[src/rtl/merge_arb.sv]
// Round-robin merge of N_MASTERS simple request/ready buses onto one slave bus.
// A grant is locked from selection until the slave returns ready.
module merge_arb #(
    parameter int N_MASTERS = 2,
    parameter int ADDR_W    = 32
) (
    input  logic                                clk,
    input  logic                                rst_n,
    input  logic [N_MASTERS*(ADDR_W+37)-1:0]    m_req,
    output logic [N_MASTERS*33-1:0]             m_resp,
    output logic [ADDR_W+36:0]                  s_req,
    input  logic [32:0]                         s_resp
);

    // Request slice: {valid, addr, wdata[31:0], wstrb[3:0]}; response slice: {rdata[31:0], ready}.
    localparam int REQ_W  = ADDR_W + 37;
    localparam int RESP_W = 33;
    localparam int IDX_W  = $clog2(N_MASTERS);

    typedef enum logic {
        IDLE = 1'b0,
        BUSY = 1'b1
    } state_e;

    state_e             state_q;
    logic [IDX_W-1:0]   grant_q;
    logic [IDX_W-1:0]   rr_ptr_q;

    logic [N_MASTERS-1:0] m_valid;
    logic                 any_valid;
    logic [IDX_W-1:0]     grant_d;
    logic [IDX_W-1:0]     rr_ptr_d;
    logic                 s_ready;

    assign s_ready = s_resp[0];

    always_comb begin
        for (int i = 0; i < N_MASTERS; i++) begin
            m_valid[i] = m_req[i*REQ_W + REQ_W - 1];
        end
    end

    // Lowest requester at or above rr_ptr wins; otherwise wrap to the lowest requester overall.
    always_comb begin
        logic             hi_found;
        logic [IDX_W-1:0] hi_idx;
        logic [IDX_W-1:0] lo_idx;
        // NOTE: every combinational output gets a default first so no path leaves it unassigned (no latch).
        hi_found  = 1'b0;
        hi_idx    = '0;
        lo_idx    = '0;
        any_valid = |m_valid;
        for (int i = N_MASTERS - 1; i >= 0; i--) begin
            if (m_valid[i]) begin
                lo_idx = IDX_W'(i);
                if (i >= int'(rr_ptr_q)) begin
                    hi_found = 1'b1;
                    hi_idx   = IDX_W'(i);
                end
            end
        end
        grant_d = hi_found ? hi_idx : lo_idx;
    end

    // Explicit wrap keeps the pointer below N_MASTERS for non-power-of-2 counts.
    always_comb begin
        if (grant_q == IDX_W'(N_MASTERS - 1)) begin
            rr_ptr_d = '0;
        end else begin
            rr_ptr_d = grant_q + IDX_W'(1);
        end
    end

    // NOTE: sequential state uses non-blocking assignments so all registers update together.
    always_ff @(posedge clk or negedge rst_n) begin
        if (!rst_n) begin
            state_q  <= IDLE;
            grant_q  <= '0;
            rr_ptr_q <= '0;
        end else begin
            case (state_q)
                IDLE: begin
                    if (any_valid) begin
                        grant_q <= grant_d;
                        state_q <= BUSY;
                    end
                end
                BUSY: begin
                    if (s_ready) begin
                        rr_ptr_q <= rr_ptr_d;
                        state_q  <= IDLE;
                    end
                end
                default: begin
                    state_q <= IDLE;
                end
            endcase
        end
    end

    // Data path is a pure mux on the locked grant; reset forces IDLE, which zeroes both sides at once.
    always_comb begin
        s_req  = '0;
        m_resp = '0;
        for (int i = 0; i < N_MASTERS; i++) begin
            if (state_q == BUSY && grant_q == IDX_W'(i)) begin
                s_req                      = m_req[i*REQ_W +: REQ_W];
                m_resp[i*RESP_W +: RESP_W] = s_resp;
            end
        end
    end

endmodule

[config.mk]
export PLATFORM = asap7
export DESIGN_NAME = merge_arb
export DESIGN_NICKNAME = d
export VERILOG_FILES = /design/src/rtl/merge_arb.sv
export SDC_FILE = /design/constraint.sdc
export NUM_CORES = 1
export LEC_CHECK = 0
export ABC_AREA = 1
export BUFFER_PORTS_ARGS = -buffer_cell BUFx4_ASAP7_75t_R
export CAP_MARGIN = 20
export CORE_MARGIN = 1.2
export CORE_UTILIZATION = 37
export CORNER = TC
export DETAILED_ROUTE_END_ITERATION = 8
export PLACE_DENSITY = 0.89
export SETUP_SLACK_MARGIN = 2.0
export SKIP_LAST_GASP = 1
export SYNTH_ARGS = -nofsm -noshare
export SYNTH_HDL_FRONTEND = slang
export SYNTH_SLANG_ARGS = --single-unit
export TNS_END_PERCENT = 100
[constraint.sdc]
# times in ps, capacitances in fF
create_clock -name clk -period 385 [get_ports clk]
set_input_delay 0 -clock clk [delete_from_list [all_inputs] [get_ports clk]]
set_output_delay 0 -clock clk [all_outputs]
set_load 2 [all_outputs]
# == Word level (Yosys, flattened, before mapping) ==
# Cells that the tools add are included.
# totals
register_bits,3
inputBits,173
# classes
addsub,1
magnitude_cmp,1
mux,15
bitwise,2
reduce_logical,5
# ops
op,count
69-bit 2-to-1 mux,2
33-bit 2-to-1 mux,2
1-bit 2-to-1 mux,10
2-bit AND reduction,2
1-bit logical AND,2
1-bit inverter,2
1-bit case mux with 2 select lines,1
2-bit OR reduction,1
"1-bit adder, second input constant",1
"1-bit greater-or-equal comparator, first input constant",1

# == Longest topological paths before layout ==
# depth
ltp_word,4
mapped_depth,6
mapped_depth_nobuf,3

# == Worst setup path before layout ==
# OpenSTA, ideal clock, no wires.
# synth_path
kind,flip-flop to flip-flop
from,register state_q
to,register rr_ptr_q
setup_time_ps,28.5
t_arrival_ps,169.6
required_time_ps,356.5
setup_slack_ps,186.9
stages_incl_launch_ff,5
n_path_buf,2
synth_period_minus_slack_ps,198.1
path_cell_list,DFFASRHQNx1 -> NOR2x2 -> BUFx12f -> BUFx3 -> AOI22x1
# synth_between
elab_chain_len,1
# synth_lines
item,line_no,text
"start, declared",25,state_e state_q;
"start signal, assigned",77,state_q <= IDLE;
"start signal, assigned",85,state_q <= BUSY;
"start signal, assigned",91,state_q <= IDLE;
2-bit AND reduction (no line),-,
"end signal, assigned",90,rr_ptr_q <= rr_ptr_d;
"end, declared",27,logic [IDX_W-1:0] rr_ptr_q;
# No other way between the ends.
# A chain may end at the register's enable or synchronous reset.

# == Worst setup path after layout ==
# layout_path
from,register state_q
to,output s_req[61]
# layout_between
elab_chain_len,3
# layout_lines
item,line_no,text
1-bit logical AND,106,if (state_q == BUSY && grant_q == IDX_W'(i)) begin
69-bit 2-to-1 mux,106,
69-bit 2-to-1 mux (*),106,
"end, declared",11,"output logic [ADDR_W+36:0] s_req,"
# Every way passes the cells marked *; elsewhere a longest branch is shown, timed or not.

==> results <==
- Dividing the detail-routed wire length by the instance count gives 2.12 um.
- Ranked by instance count, the synthesized netlist is headed by INVx1_ASAP7_75t_R (70), OAI21x1_ASAP7_75t_R (70), NAND2x1_ASAP7_75t_R (64), AND2x2_ASAP7_75t_R (34), AND3x1_ASAP7_75t_R (32).
- For the pin with the worst max-slew slack, the measured transition is 154 ps.
- The clock-pin slew on the worst setup and hold paths is 10 ps.
- The worst setup path is captured at an output pin.
- The number of failing hold endpoints at the final stage is 0.
- The flow ran to the end, and the final reports show no timing, DRC or antenna violations.
- The via count is 3993.
- Counting distinct cell types in the post-synthesis netlist gives 16.
- The number of DRC violations after detailed routing is 0.
- In the synthesized netlist, the number of instances is 316.
- The number of standard-cell rows in the floorplan is 32.
- The clock tree skew after final layout is 1.60 ps.
- The number of global-route vias before repair came to 3868.
- The post-route clock period utilization is 88.1%.
- Cell internal power was estimated by the tool at 0.213 mW.
- The maximum buffer depth of the clock tree is 2.
- The total of endpoints with negative setup slack in the final report is 0.
- In this run the worst path has a maximum fanout of 30.
- The fraction of registers with async set/reset is 100%.
- The number of input and output port buffers inserted is 307.
- In the routed layout, each cell is associated on average with a via count of 5.89.
- The height of the die is 11.3 um.
- The synthesized flop and latch total is 3.
- The switching power as a share of total power is 46.0%.
- The effective utilization at floorplan is 38.5%.
- The static leakage is 64.1 nW.
- The die covers 127 um2.
- The worst supply voltage drop on vdd is 2.87 mV.
- The reported max-cap violation count is 0.
- The tree built by TritonCTS fans out to 3 sinks.
- The sum of M4 wire segment lengths after detailed routing is 334 um.
- The most used flip-flop cell after synthesis is DFFASRHQNx1_ASAP7_75t_R.
- The proportion of power drawn by flip-flops and latches is 3.4%.
- The final worst hold slack is 5.44 ps.
- Sorting the synthesized cells by area gives the leading types as OAI21x1_ASAP7_75t_R (28%), NAND2x1_ASAP7_75t_R (19%), INVx1_ASAP7_75t_R (10%).
- The TritonCTS clock tree is built.
- The worst path arrival time is 339 ps.
- The post-synthesis cell area is 29.2 um2.
- Counting I/O delays and the setup requirement, the final critical path takes 339 ps.
- STA classifies the critical path startpoint as a flop.
- The sum of net half-perimeters after detailed placement is 1.28 mm.
- Routability-driven placement finished with a final weighted congestion of 0.573.
- The overall power after layout is 0.394 mW.
- The number of hold buffers added after CTS was 5.
- The tightest min-delay check is of the in -> reg type.
- The H-tree depth reported by CTS is 1.
- The final layout contains 788 nets.
- The power per unit of standard cell area is 6510 mW/mm2.
- In the final timing run, aggregate negative setup slack is 0 ps.
- The combinational share of power is 92.7%.
- The number of violations reported at the end of detailed-routing iteration 0 is 47.
- The number of buffers created by CTS is 3.
- The area fraction of the dominant cell type after synthesis is 27.9%.
- Measured against its own limit, the worst slew margin works out to 51.9%.
- Global routing used 13.1% of the available tracks across all layers.
- For this run, the number of Yosys warnings is 1.
- The die is 11.3 um wide.
- The later pin in the worst-skew pair is clocked with a latency of 35 ps.
- Entering global routing, the biggest net connects 70 pins.
- Post-CTS repair changed the size of 0 cells.
- The cell at the root of the clock tree is BUFx2_ASAP7_75t_R.
- The count of nets left with antenna violations once routing finished came out at 0.
- The part of the total power dissipated in the clock network is 3.9%.
- The critical path is of the reg -> out type.
- For this run, the top clock speed supported by timing is 2950 MHz.
- The number of buffers inserted by post-CTS setup repair is 0.
- The per-instance average area after synthesis is 0.0926 um2.
- Summed over all layers, the routed wires come to 1.44 mm.
- The analysis attributes to net switching a power of 0.181 mW.
- In the final layout, the share of cells above drive strength 1 is 59.9%.
- The total routed wire length on the M2 layer is 396 um.
- 0 antenna diodes ended up in the layout.
- From synthesis to final layout, the design area changed by 107%.
- The max-slew violation count was 0.
- The region available for standard cell placement spans 76.0 um2.
- Of the synthesized area, sequential elements account for 3.89%.
- The number of optimization iterations in the first detailed-route pass is 4.
- The largest total area in the synthesized netlist belongs to OAI21x1_ASAP7_75t_R.
- The total global routing overflow is 0.
- At the worst endpoint, the required time is 385 ps.
- The amount of wire on M3 after detailed routing is 558 um.
- The first global-routing pass estimated 2.08 mm of wire.
- During I/O placement, the number of pins put on the boundary was 308.
- Setup repair after global routing left no endpoint under its margin.
==> per-stage QoR <==
stage          instances  instance area (um2)  setup WS [ps]  util [%]
3_3_place_gp         669                 59.9           98.2      78.8
2_1_floorplan        318                 29.3            187         -
4_1_cts              678                 60.6           51.8      79.6
3_5_place_dp         669                 59.9           90.3      78.8
6_report             678                 60.6           46.0      79.6
5_1_grt              678                 60.6           35.6      79.6
==> path summary, 6_finish.rpt <==
check | from | end | slack [ps] | cells after the start
setup / recovery | state_q | s_req[61] | 46 | 5
hold / removal | m_req[68] | grant_q | 5 | 4
setup reg to reg | state_q | rr_ptr_q | 124 | 3
hold reg to reg | rr_ptr_q | rr_ptr_q | 60 | 1
max in group asynchronous | rst_n | grant_q | 359 | 4
min in group asynchronous | rst_n | rr_ptr_q | 10 | 4
==> critical path: stages (launching register included) <==
cell and delay (ps):
DFFASRHQNx1_ASAP7_75t_R 79, NOR2x2_ASAP7_75t_R 64, BUFx3_ASAP7_75t_R 65, NAND2x1_ASAP7_75t_R 33
OAI21x1_ASAP7_75t_R 16, BUFx4_ASAP7_75t_R 34
==> power groups by stage <==
stage | combinational (mW) | clock, mW | sequential, mW
finish | 0.366 | 0.0154 | 0.0133
CTS | 0.368 | 0.0155 | 0.0134
global placement | 0.363 | 0 | 0.0135
floorplan | 0.209 | 0 | 0.0129
global route | 0.380 | 0.0161 | 0.0135
detailed placement | 0.367 | 0 | 0.0135
==> cell families after synthesis <==
family                 after synthesis  share of synthesized area, %
AO/OA/AOI/OAI                       71                          28.4
buffers and inverters               96                          21.8
flip-flops                           3                          3.89
other                                1                         0.150
AND/OR/NAND/NOR                    145                          45.8
==> area by class of cell <==
cell class                 instances  area [um2]
timing repair buffer             317        32.3
multi-input combinational        216        21.7
fill                             409        15.5
inverter                          71        3.13
tap                               64        1.87
sequential                         3        1.14
clock buffer                       4       0.292
tie                                3       0.131
==> state kept, by name, summed over array words and instances (netlist names) <==
| register | flops |
|---|---|
| rr_ptr_q | 1 |
| grant_q | 1 |
| state_q | 1 |
==> placed cells by master (no fill, tap or decap), drive strengths merged <==
master,synthesis,layout
DFFASRHQN,3,3
AND2,34,34
INV,71,71
OAI21,70,70
TIEHI,1,3
NAND2,75,75
AOI22,1,1
NOR2,4,4
AND3,32,32
BUF,25,321
==> layer usage <==
metal	vias up	part of all wire, %	global-route usage, %
M7	-	0	0
M6	2	0	0
M5	4	10	6.59
M4	152	23	12.7
M3	428	39	22.9
M2	1860	28	22.7
M1	1547	-	-
(Power assumes the default switching activity.)
